### config.mk
export PLATFORM = ihp-sg13g2
export DESIGN_NAME = sysarr_row_serializer_flat
export DESIGN_NICKNAME = d
export VERILOG_FILES = /design/src/rtl/sysarr_row_serializer_if.sv /design/src/rtl/sysarr_row_serializer.sv /design/src/flat_wrapper.sv
export SDC_FILE = /design/constraint.sdc
export NUM_CORES = 1
export LEC_CHECK = 0
export BUFFER_PORTS_ARGS = -buffer_cell sg13g2_buf_2
export CAP_MARGIN = 20
export CORE_MARGIN = 24
export CORE_UTILIZATION = 24
export CTS_BUF_LIST = sg13g2_buf_2 sg13g2_buf_4 sg13g2_buf_8
export DETAILED_ROUTE_END_ITERATION = 12
export PLACE_DENSITY = 0.46
export SLEW_MARGIN = 5
export SYNTH_ARGS = -nofsm -noshare
export SYNTH_HDL_FRONTEND = slang
export SYNTH_SLANG_ARGS = --single-unit
export TNS_END_PERCENT = 20
### constraint.sdc
create_clock -name clk -period 1.1 [get_ports clk]
set_clock_uncertainty 0.05 [all_clocks]
set_input_delay 0.11 -clock clk [delete_from_list [all_inputs] [get_ports clk]]
set_output_delay 0.11 -clock clk [all_outputs]
set_load 0.005 [all_outputs]
### src/rtl/sysarr_row_serializer_if.sv
// Row/element handshake bundle for sysarr_row_serializer: a parallel row goes in,
// one element per shift comes out. master = serializer side, slave = environment side.
interface sysarr_row_serializer_if #(
   parameter int DW = 16,
   parameter int N  = 4
);
   logic [DW*N-1:0] row_in;
   logic            row_valid;
   logic            row_ready;
   logic            shift;
   logic [DW-1:0]   shift_value;
   logic            shift_last;
   logic            shift_stall;
   logic            busy;

   modport master (
      input  row_in,
      input  row_valid,
      input  shift_stall,
      output row_ready,
      output shift,
      output shift_value,
      output shift_last,
      output busy
   );

   modport slave (
      output row_in,
      output row_valid,
      output shift_stall,
      input  row_ready,
      input  shift,
      input  shift_value,
      input  shift_last,
      input  busy
   );
endinterface

### src/rtl/sysarr_row_serializer.sv
// Parallel-row to element-stream serializer, element N-1 first, element 0 last.
// Optional double buffering (zero-bubble back-to-back rows) via SYSARR_SER_DOUBLE_BUF_EN.
module sysarr_row_serializer #(
   parameter int DW = 16,
   parameter int N  = 4
) (
   input  logic                   clk,
   input  logic                   nRST,
   sysarr_row_serializer_if.master bus
);
   localparam int             IW      = (N > 1) ? $clog2(N) : 1;
   localparam logic [IW-1:0]  IDX_TOP = IW'(N - 1);
   localparam logic [IW-1:0]  IDX_ONE = IW'(1);
   localparam logic [IW-1:0]  IDX_ZERO = IW'(0);

   typedef enum logic [0:0] {
      IDLE  = 1'b0,
      DRAIN = 1'b1
   } state_t;

   typedef logic [N-1:0][DW-1:0] row_t;

   state_t        state_r;
   state_t        state_nxt_s;
   logic [IW-1:0] idx_r;
   logic [IW-1:0] idx_nxt_s;
   row_t          active_r;
   row_t          active_nxt_s;
   logic          pending_full_s;

   logic          ready_s;
   logic          accept_s;
   logic          shift_s;
   logic          last_s;
   logic          busy_s;
   logic [DW-1:0] value_s;

`ifdef SYSARR_SER_DOUBLE_BUF_EN
   row_t          pending_r;
   row_t          pending_nxt_s;
   logic          pending_full_r;
   logic          pending_full_nxt_s;

   assign pending_full_s = pending_full_r;
`else
   assign pending_full_s = 1'b0;
`endif

   // Handshake and element-stream outputs derived from the current state.
   always_comb begin
      shift_s = (state_r == DRAIN) && !bus.shift_stall;
      last_s  = shift_s && (idx_r == IDX_ZERO);
      busy_s  = (state_r == DRAIN) || pending_full_s;
      if (state_r == DRAIN) begin
         value_s = active_r[idx_r];
      end else begin
         value_s = {DW{1'b0}};
      end
`ifdef SYSARR_SER_DOUBLE_BUF_EN
      ready_s = !pending_full_s;
`else
      ready_s = (state_r == IDLE);
`endif
      accept_s = bus.row_valid && ready_s;
   end

   assign bus.row_ready   = ready_s;
   assign bus.shift       = shift_s;
   assign bus.shift_value = value_s;
   assign bus.shift_last  = last_s;
   assign bus.busy        = busy_s;

   // Next-state, index and row-buffer update.
   always_comb begin
      state_nxt_s  = state_r;
      idx_nxt_s    = idx_r;
      active_nxt_s = active_r;
`ifdef SYSARR_SER_DOUBLE_BUF_EN
      pending_nxt_s      = pending_r;
      pending_full_nxt_s = pending_full_r;
`endif
      case (state_r)
         IDLE: begin
            if (accept_s) begin
               state_nxt_s  = DRAIN;
               active_nxt_s = bus.row_in;
               idx_nxt_s    = IDX_TOP;
            end else begin
               state_nxt_s = IDLE;
            end
         end
         DRAIN: begin
            if (last_s) begin
`ifdef SYSARR_SER_DOUBLE_BUF_EN
               // Pending row takes priority; a fresh row can only arrive when none is pending.
               if (pending_full_r) begin
                  active_nxt_s       = pending_r;
                  idx_nxt_s          = IDX_TOP;
                  pending_full_nxt_s = 1'b0;
               end else if (accept_s) begin
                  active_nxt_s = bus.row_in;
                  idx_nxt_s    = IDX_TOP;
               end else begin
                  state_nxt_s = IDLE;
               end
`else
               state_nxt_s = IDLE;
`endif
            end else begin
               if (shift_s) begin
                  idx_nxt_s = idx_r - IDX_ONE;
               end else begin
                  idx_nxt_s = idx_r;
               end
`ifdef SYSARR_SER_DOUBLE_BUF_EN
               if (accept_s) begin
                  pending_nxt_s      = bus.row_in;
                  pending_full_nxt_s = 1'b1;
               end else begin
                  pending_full_nxt_s = pending_full_r;
               end
`endif
            end
         end
         default: begin
            state_nxt_s  = IDLE;
            idx_nxt_s    = IDX_ZERO;
            active_nxt_s = '0;
         end
      endcase
   end

   // State, index and active-row registers.
   always_ff @(posedge clk or negedge nRST) begin
      if (!nRST) begin
         state_r  <= IDLE;
         idx_r    <= IDX_ZERO;
         active_r <= '0;
      end else begin
         state_r  <= state_nxt_s;
         idx_r    <= idx_nxt_s;
         active_r <= active_nxt_s;
      end
   end

`ifdef SYSARR_SER_DOUBLE_BUF_EN
   // Pending-row register for the second buffer slot.
   always_ff @(posedge clk or negedge nRST) begin
      if (!nRST) begin
         pending_r      <= '0;
         pending_full_r <= 1'b0;
      end else begin
         pending_r      <= pending_nxt_s;
         pending_full_r <= pending_full_nxt_s;
      end
   end
`endif

endmodule

### src/flat_wrapper.sv
// flat-port wrapper written by rule: the top's interface ports become plain ports
module sysarr_row_serializer_flat 
#(
   parameter int DW = 16,
   parameter int N  = 4
)
  (clk, nRST, bus_row_in, bus_row_valid, bus_shift_stall, bus_row_ready, bus_shift, bus_shift_value, bus_shift_last, bus_busy);
  sysarr_row_serializer_if #(.DW(DW), .N(N)) bus_i ();
  input  logic clk;
  input  logic nRST;
  input wire logic [$bits(bus_i.row_in)-1:0] bus_row_in;
  input wire logic [$bits(bus_i.row_valid)-1:0] bus_row_valid;
  input wire logic [$bits(bus_i.shift_stall)-1:0] bus_shift_stall;
  output wire logic [$bits(bus_i.row_ready)-1:0] bus_row_ready;
  output wire logic [$bits(bus_i.shift)-1:0] bus_shift;
  output wire logic [$bits(bus_i.shift_value)-1:0] bus_shift_value;
  output wire logic [$bits(bus_i.shift_last)-1:0] bus_shift_last;
  output wire logic [$bits(bus_i.busy)-1:0] bus_busy;
  assign bus_i.row_in = bus_row_in;
  assign bus_i.row_valid = bus_row_valid;
  assign bus_i.shift_stall = bus_shift_stall;
  assign bus_row_ready = bus_i.row_ready;
  assign bus_shift = bus_i.shift;
  assign bus_shift_value = bus_i.shift_value;
  assign bus_shift_last = bus_i.shift_last;
  assign bus_busy = bus_i.busy;
  sysarr_row_serializer #(.DW(DW), .N(N)) u_core (.clk(clk), .nRST(nRST), .bus(bus_i));
endmodule
==> results_dict.tcl, run 1 <==
set metrics [dict create \
    synth_area_leaders "dfrbpq_1 59%, mux2_1 21%, mux4_1 11%" \
    min_period_ns 1.14 \
    portBuffers 87 \
    grt_pass1_wl_um 17100 \
    layout.nets 395 \
    drc_errors 0 \
    multi_input_area_sq_um 2000 \
    start_kind "flip-flop" \
    tightest_slew_ns 0.182 \
    die_area_sq_um 39900 \
    rows 39 \
    rr_worst_depth 5 \
    rsz0062_at_grt "yes" \
    endpoint_kind "output port" \
    metal3_length_um 5770 \
    whs_path_depth 2 \
    wl_um 12000 \
    maxSlewHeadroom_pct 92.7 \
    clk_latency_ns 0.22 \
    n_fill_cell 1470 \
    cts_buffer_depth 2 \
    area_growth_pct 29.9 \
    p_total_uw 10700 \
    grt_pass1_vias 2289 \
    layout_setup_ws_ns -0.0357 \
    cp_cell_sequence "buf_4 > mux4_1 > and2_1 > buf_2" \
    period_share_pct 103 \
    yosysSeqAreaShare_pct 59.3 \
    sequentialPowerShare_pct 50.4 \
    ios 88 \
    tap_cells 0 \
    holdWs_ns 0.0226 \
    metal4_length_um 18 \
    max_freq_mhz 880 \
    violations "max-fanout violations, negative setup slack" \
    dieWidth_um 200 \
    setup_viol 10 \
    p_per_area_nw_per_um2 1490 \
    cts_buffers 17 \
    place.gp.congestion 0.504 \
    start_util_pct 24.7 \
    syn_area_per_cell_sq_um 29.6 \
    root_buffer "buf_8" \
    antenna_found_initial 0 \
    syn-cell-area_sq_um 5530 \
    switching_power_uw 2250 \
    viasPerCell 5.58 \
    cts_tree "done" \
    cp_max_fo 4 \
    drt-metal2-wl_um 6170 \
    regArea_sq_um 3280 \
    layout-drive-gt1-share_pct 38.8 \
    drt_iter0_drc 42 \
    hpwl_um 9400 \
    clkTransAtPathRegs_ns 0.03 \
    synth_nets 255 \
    drv_fanout 1 \
    firstDrtPassIters 3 \
    core_area_sq_um 22400 \
    routedWlPerCell_um 35.4 \
    p_int_uw 8460 \
    fin_setup_tns_ns -0.191 \
    antenna_left 0 \
    outcome "finished with violations" \
    hold_path.class "input pin to flip-flop" \
    yosysTopAreaCell "dfrbpq_1" \
    r2r-end "u_core.active_r[62]" \
    diodes 0 \
    track_usage_pct 4.11 \
    synth_top_area_share_pct 59.3 \
    ys_ff_latch 67 \
    p_comb_share_pct 32.0 \
    grt-ovfl-total 0 \
    r2r_slack_ns 0.10 \
    stdcell_count 338 \
    ir_drop_uv 7630 \
    clockPowerShare_pct 17.6 \
    maxCapViolCount 0 \
    min_to "u_core.active_r[44]" \
    crit_slowest_cell "dfrbpq_2" \
    r2r-start "u_core.state_r" \
    worstHoldStart "bus_row_in[44]" \
    cp.required_ns 0.94 \
    detailedPlace.worstSlack_ns -0.120 \
    critPathKind "flip-flop to output port" \
    drv_slew 0 \
    numPlacedInstances 294 \
    crit_arrival_ns 0.98 \
    htreeDepth 4 \
    finalHoldViolations 0 \
    die_y_um 200 \
    cts.sinks 67 \
    postSynthCellCount 187 \
    critPathMaxStageDelay_ns 0.23 \
    power_switching_share_pct 21.0 \
    ys_warn_count 1 \
    p_leak_uw 0.995 \
    dr_total_vias 1887 \
    grt_max_degree 17 \
    yosysUniqueCellTypes 15 \
]
## worst max-delay path, delay by kind of cell, from the launching register on
| kind | cells | cell delay, ns |
|---|---|---|
| flops | 1 | 0.23 |
| buf+inv | 2 | 0.22 |
| simple gates | 1 | 0.08 |
| mux | 1 | 0.23 |
## power by group through the flow
stage	Sequential, uW	Clock (uW)	Combinational (uW)
floorplan	5270	0	2420
global placement	5430	0	3350
detailed placement	5440	0	3350
CTS	5420	1940	3500
global route	5510	2030	3750
finish	5400	1890	3420
## cell families after synthesis
group                  after synthesis  synth area share, %
multiplexers                        80                 32.0
AO/OA/AOI/OAI                        4                0.754
AND/OR/NAND/NOR                     20                 3.31
buffers and inverters               16                 4.62
flip-flops                          67                 59.3
## worst max path at each step
stage / from / end / slack (ns) / depth (start not counted)
finish: u_core.idx_r[0] / bus_shift_value[12] / -0.04 / 4
global route: u_core.idx_r[0] / bus_shift_value[12] / -0.11 / 4
CTS: u_core.idx_r[0] / bus_shift_value[15] / -0.07 / 4
detailed placement: bus_row_valid / u_core.active_r[30] / -0.12 / 7
global placement: u_core.idx_r[0] / bus_shift_value[12] / 0.09 / 4
floorplan: u_core.state_r / u_core.active_r[48] / 0.25 / 5
## metal layers
metal / up-vias / GRT usage (%) / share of wire (%)
Metal4: 0 / 0 / 0.15
Metal1: 1049 / - / -
Metal3: 3 / 7.39 / 48
Metal2: 835 / 9.20 / 52
Metal5: - / 0 / 0
## Yosys cell counts (all sizes together)
master / count
a221oi: 1
and2: 16
nand2b: 2
nor2: 1
buf: 13
mux4: 16
mux2: 64
inv: 3
a21oi: 2
o21ai: 1
nor3: 1
dfrbpq: 67
## state kept, by name (all words and copies together) (netlist names)
| signal | cells |
|---|---|
| u_core.active_r | 64 |
| u_core.idx_r | 2 |
| u_core.state_r | 1 |
## area by class of cell
cell class	count	area share [%]
multi-input cells	104	27.9
flip-flops and latches	67	45.7
inverters	3	0.227
clock buffers	17	5.58
clock inverters	13	0.984
repair buffers	134	19.7
## per-stage QoR
step | area (sq um) | util [%]
4_1_cts | 7090 | 31.7
2_1_floorplan | 5530 | -
6_report | 7190 | 32.2
3_5_place_dp | 6420 | 28.7
3_3_place_gp | 6410 | 28.7
5_1_grt | 7190 | 32.2
## cell usage in the layout (no fill, tap or decap), drive strengths merged, types with 2 or more instances in the layout
cell         count
buf            139
dfrbpq          67
mux2            64
mux4            16
and2            16
inv             16
dlygate4sd3     12
nand2b           2
a21oi            2
## repair_timing
action / 4_1_cts / 5_1_grt
resized for setup: 14 / 3
setup buffers: 2 / 0
setup endpoints to repair: 25 / 26
hold buffers: 7 / 5
gates cloned: 0 / 0
endpoints found under the hold margin: 7 / 5
Power figures use the tool's default switching activity.
==> inputs of run 2 (changes only) <==
--- a/config.mk
+++ b/config.mk
@@ -5,6 +5,7 @@
 export SDC_FILE = /design/constraint.sdc
 export NUM_CORES = 1
 export LEC_CHECK = 0
+export ABC_AREA = 1
 export BUFFER_PORTS_ARGS = -buffer_cell sg13g2_buf_2
 export CAP_MARGIN = 20
 export CORE_MARGIN = 24
==> results_dict.tcl, run 2 <==
set metrics [dict create \
    r2r_slack_ns 0.11 \
    largest_reg_flops 64 \
    synth_area_leaders "dfrbpq_1 52%, mux2_1 9.2%, nor2_1 7.5%" \
    antenna_left 0 \
    max_freq_mhz 842 \
    root_buffer "buf_8" \
    drc_errors 0 \
    p_comb_share_pct 36.9 \
    layout.nets 576 \
    tap_cells 0 \
    place.gp.congestion 0.514 \
    fin_setup_tns_ns -0.878 \
    sequentialPowerShare_pct 46.3 \
    synthMuxAreaShare_pct 9.18 \
    yosys.area_share.xor_xnor_pct 0 \
    hold_path.class "input pin to flip-flop" \
    p_int_uw 8130 \
    largest-register "u_core.active_r" \
    holdWs_ns 0.0164 \
    area_growth_pct 26.6 \
    core_area_sq_um 25800 \
    grt-ovfl-total 0 \
    postSynthCellCount 366 \
    clk_latency_ns 0.22 \
    grt_pass1_vias 3153 \
    cts_tree "done" \
    die_y_um 210 \
    cts_buffer_depth 2 \
    rows 42 \
    worstHoldStart "bus_row_in[56]" \
    r2r-start "u_core.state_r" \
    dr_total_vias 2763 \
    whs_path_depth 3 \
    clockPowerShare_pct 16.8 \
    yosysMostFrequentCell "dfrbpq_1" \
    track_usage_pct 4.67 \
    synth_nets 434 \
    hpwl_um 12500 \
    power_switching_share_pct 27.3 \
    htreeDepth 4 \
    synth_comb_area_leader "simple AND/OR/NAND/NOR gates" \
    maxCapViolCount 0 \
    cp_max_fo 8 \
    start_util_pct 24.5 \
    critPathKind "flip-flop to output port" \
    top_regs "u_core.active_r: 64 flops, u_core.idx_r: 2 flops, u_core.state_r: 1 flops" \
    portBuffers 87 \
    synth_compound_area_share_pct 9.90 \
    setup_viol 16 \
    rsz0062_at_grt "yes" \
    cp.required_ns 0.94 \
    ys_warn_count 1 \
    syn_area_per_cell_sq_um 17.3 \
    numPlacedInstances 483 \
    drt_iter0_drc 105 \
    routedWlPerCell_um 28.8 \
    yosysSeqAreaShare_pct 51.9 \
    diodes 0 \
    min_period_ns 1.19 \
    period_share_pct 108 \
    synthTopCellsByCount "67 x dfrbpq_1, 65 x nor2_1, 56 x nand2_1" \
    outcome "finished with violations" \
    clkTransAtPathRegs_ns 0.03 \
    syn-cell-area_sq_um 6320 \
    die_area_sq_um 44200 \
    yosysTopAreaCell "dfrbpq_1" \
    rr_worst_depth 5 \
    switching_power_uw 3050 \
    cts_buffers 17 \
    drv_fanout 1 \
    start_kind "flip-flop" \
    violations "max-fanout violations, negative setup slack" \
    drv_slew 0 \
    p_leak_uw 1.15 \
    ir_drop_uv 13400 \
    firstDrtPassIters 4 \
    min_to "u_core.active_r[56]" \
    tightest_slew_ns 0.240 \
    ys_ff_latch 67 \
    dieWidth_um 210 \
    synth-main-ff-cell "dfrbpq_1" \
    crit_arrival_ns 1.03 \
    wl_um 14900 \
    yosysUniqueCellTypes 18 \
    cts.sinks 67 \
    synth_top_area_share_pct 51.9 \
    p_total_uw 11200 \
    layout_setup_ws_ns -0.0882 \
    grt_pass1_wl_um 22500 \
    detailedPlace.worstSlack_ns 0.0361 \
    antenna_found_initial 0 \
    endpoint_kind "output port" \
    stdcell_count 519 \
    synth_simple_gate_area_share_pct 18.9 \
    maxSlewHeadroom_pct 90.4 \
    layout-drive-gt1-share_pct 36.2 \
    ios 88 \
    r2r-end "u_core.active_r[16]" \
    layout_common_cells "103 x buf_2, 66 x dfrbpq_1, 64 x nor2_1" \
    viasPerCell 5.32 \
    p_per_area_nw_per_um2 1400 \
    final_common_cell "buf_2" \
    finalHoldViolations 0 \
    grt_max_degree 17 \
]
[run 2: cell types whose count changed in the layout (fill, tap and decap cells not counted), sizes merged, moves of 17 or more]
cell   previous run  this run
nor2              1        65
buf             139       159
mux2             64        32
a21oi             2        50
inv              16        49
nand3             0        17
nand2             0        57
[run 2: worst max-delay path, stage by stage (launching register included)]
cell and delay (ns):
dfrbpq_2 0.22, buf_8 0.10, inv_8 0.03, buf_16 0.07
nand2_1 0.03, nand3_1 0.15, a21oi_2 0.10, buf_2 0.10
[run 2: how the worst max path moves through the flow]
stage,from,end,slack [ns],cells after the start
floorplan,u_core.state_r,u_core.active_r[20],0.34,6
CTS,u_core.idx_r[0],bus_shift_value[6],-0.11,7
global placement,u_core.idx_r[0],bus_shift_value[1],0.05,7
global route,u_core.idx_r[1],bus_shift_value[6],-0.18,6
finish,u_core.idx_r[0],bus_shift_value[7],-0.09,7
detailed placement,u_core.idx_r[0],bus_shift_value[6],0.04,7
[run 2: timing repair]
item | in CTS | in global routing
resized for setup | 29 | 12
hold buffers | 1 | 4
endpoints found under the setup margin | 16 | 18
endpoints found under the hold margin | 1 | 4
pin swaps | 4 | 7
setup buffers | 1 | 0
[run 2: metal layers]
layer	vias to the layer above	GRT usage, %	part of all wire, %	wire [um]
Metal1	1525	-	-	-
Metal2	1217	10.9	53	7890
Metal3	19	8.06	47	6980
Metal4	2	0	0.42	62
Metal5	-	0	0.0067	1
[run 2: kinds of logic (layout without fill, tap and decap cells)]
kind of cell	Yosys count	after routing
buffers and inverters	60	213
and+or+nand+nor	156	156
AOI/OAI and AO/OA	51	51
DFF	67	67
muxes	32	32
[run 2: layout make-up]
type	instances	area, sq um
Fill cell	1759	17800
Sequential cell	67	3280
Multi-Input combinational cell	239	2490
Timing Repair Buffer	147	1540
Clock buffer	17	401
Inverter	36	216
Clock inverter	13	70.8
[run 2: power groups by stage]
stage                     combinational [uW]  clock [uW]  sequential [uW]
after CTS                               4110        1920             5200
final                                   4130        1870             5180
after global routing                    4640        2030             5280
after detailed placement                3750           0             5210
after floorplan                         2610           0             5090
after global placement                  3730           0             5210
[run 2: through the flow]
| step | utilization (%) | cell area [sq um] |
|---|---|---|
| after floorplan | - | 6320 |
| after global placement | 27.9 | 7190 |
| final | 31.1 | 8000 |
| after detailed placement | 27.9 | 7190 |
| after CTS | 30.6 | 7870 |
| after global routing | 31.1 | 8000 |
==> inputs of run 3 (changes only) <==
==> constraint.sdc (replaced) <==
create_clock -name clk -period 1.5 [get_ports clk]
set_clock_uncertainty 0.05 [all_clocks]
set_input_delay 0.15 -clock clk [delete_from_list [all_inputs] [get_ports clk]]
set_output_delay 0.15 -clock clk [all_outputs]
set_load 0.005 [all_outputs]
==> results_dict.tcl, run 3 (synthesis results as in run 2) <==
set metrics [dict create \
    critPathKind "flip-flop to output port" \
    drc_errors 0 \
    top_regs "u_core.active_r: 64 flops, u_core.idx_r: 2 flops, u_core.state_r: 1 flops" \
    portBuffers 87 \
    min_period_ns 1.31 \
    antenna_left 0 \
    worstHoldStart "bus_row_in[47]" \
    maxCapViolCount 0 \
    r2r-end "u_core.active_r[62]" \
    metal4_length_um 50 \
    endpoint_kind "output port" \
    drt_iter0_drc 64 \
    holdWs_ns 0.0488 \
    tap_cells 0 \
    layout_setup_ws_ns 0.187 \
    metal3_length_um 6910 \
    cts_setup_buffers 0 \
    final_cell_area_sq_um 7580 \
    finalHoldViolations 0 \
    ios 88 \
    cp.required_ns 1.30 \
    track_usage_pct 4.68 \
    antenna_found_initial 0 \
    routedWlPerCell_um 28.9 \
    critPathLaunch "u_core.idx_r[1]" \
    violations "max-fanout violations" \
    largest_reg_flops 64 \
    rsz0062_at_grt "no" \
    hold_path.class "input pin to flip-flop" \
    rows 42 \
    post_cts_resized 0 \
    drv_fanout 1 \
    n_fill_cell 1756 \
    drt-metal2-wl_um 7800 \
    root_buffer "buf_8" \
    crit_slowest_cell "dfrbpq_1" \
    setup_viol 0 \
    place.gp.congestion 0.511 \
    cp_common_cell "buf_2" \
    viasPerCell 5.31 \
    cts.sinks 67 \
    detailedPlace.worstSlack_ns 0.329 \
    cp_cell_sequence "buf_2 > buf_1 > nand3_1 > a21oi_1 > buf_2" \
    start_util_pct 24.5 \
    wl_um 14800 \
    grt_pass1_wl_um 22400 \
    hpwl_um 12300 \
    critPathTopFamily "buffers and inverters" \
    firstDrtPassIters 4 \
    layout.nets 567 \
    clk_latency_ns 0.23 \
    crit_arrival_ns 1.11 \
    crit_buf_inv 3 \
    maxSlewHeadroom_pct 91.5 \
    grt-ovfl-total 0 \
    die_y_um 210 \
    r2r_slack_ns 0.42 \
    clkTransAtPathRegs_ns 0.03 \
    placed_area_sq_um 7110 \
    layout_common_cells "95 x buf_2, 66 x dfrbpq_1, 65 x nor2_1" \
    drv_slew 0 \
    cts_buffers 17 \
    cts_hold_buffers 0 \
    largest-register "u_core.active_r" \
    cts_buffer_depth 2 \
    dr_total_vias 2708 \
    outcome "finished with violations" \
    numPlacedInstances 480 \
    layout-drive-gt1-share_pct 29.4 \
    stdcell_count 510 \
    fin_setup_tns_ns 0 \
    core_area_sq_um 25800 \
    r2r-start "u_core.state_r" \
    cts_tree "done" \
    area_growth_pct 19.9 \
    htreeDepth 4 \
    diodes 0 \
    die_area_sq_um 44200 \
    critPathMaxStageDelay_ns 0.25 \
    max_freq_mhz 762 \
    grt_max_degree 17 \
    dieWidth_um 210 \
    rr_worst_depth 6 \
    cp.depth 5 \
    cp_max_fo 7 \
    tightest_slew_ns 0.214 \
    period_share_pct 87.5 \
    ir_drop_uv 24400 \
    start_kind "flip-flop" \
    p_per_area_nw_per_um2 1020 \
    cp-endpoint "bus_shift_value[8]" \
    grt_pass1_vias 3128 \
    p_leak_uw 1.17 \
    final_common_cell "buf_2" \
]
## run 3: changes by cell type in the layout (fill, tap and decap cells not counted), sizes merged
cell	delta
buf	-4
dlygate4sd3	-5
## run 3: worst min path at each step
| stage | endpoint | slack (ns) | cells past startpoint |
|---|---|---|---|
| 2_1_floorplan | u_core.active_r[0] | 0.20 | 0 |
| 3_3_place_gp | u_core.active_r[33] | 0.24 | 2 |
| 3_5_place_dp | u_core.active_r[33] | 0.24 | 2 |
| 4_1_cts | u_core.active_r[47] | 0.03 | 3 |
| 5_1_grt | u_core.active_r[47] | 0.03 | 3 |
| 6_report | u_core.active_r[47] | 0.05 | 3 |
## run 3: tightest hold or removal path, cell delays in order
cell     delay [ns]
buf_2          0.05
nor2_1         0.04
a21oi_2        0.03
## run 3: area by class of cell
cell class,instances,area (sq um),share of cell area (%)
Inverter,36,209,2.75
Timing Repair Buffer,138,1210,16.0
Sequential cell,67,3280,43.3
Multi-Input combinational cell,239,2400,31.7
Clock buffer,17,401,5.29
Clock inverter,13,70.8,0.933
## run 3: stage by stage
stage          total power [uW]  utilization, %
2_1_floorplan              5640               -
3_3_place_gp               6450            27.6
3_5_place_dp               6480            27.6
4_1_cts                    7880            29.4
5_1_grt                    8310            29.4
6_report                   7760            29.4
## run 3: report_power, final
group / switching (uW) / internal, uW
Clock: 526 / 849
Sequential: 229 / 3570
Combinational: 1360 / 1230
Total: 2110 / 5650
## run 3: routing by layer
layer | up-vias | track usage (%) | share of wire, %
Metal5 | - | 0 | 0
Metal3 | 14 | 8.01 | 47
Metal2 | 1197 | 11.0 | 53
Metal4 | 0 | 0 | 0.34
Metal1 | 1497 | - | -
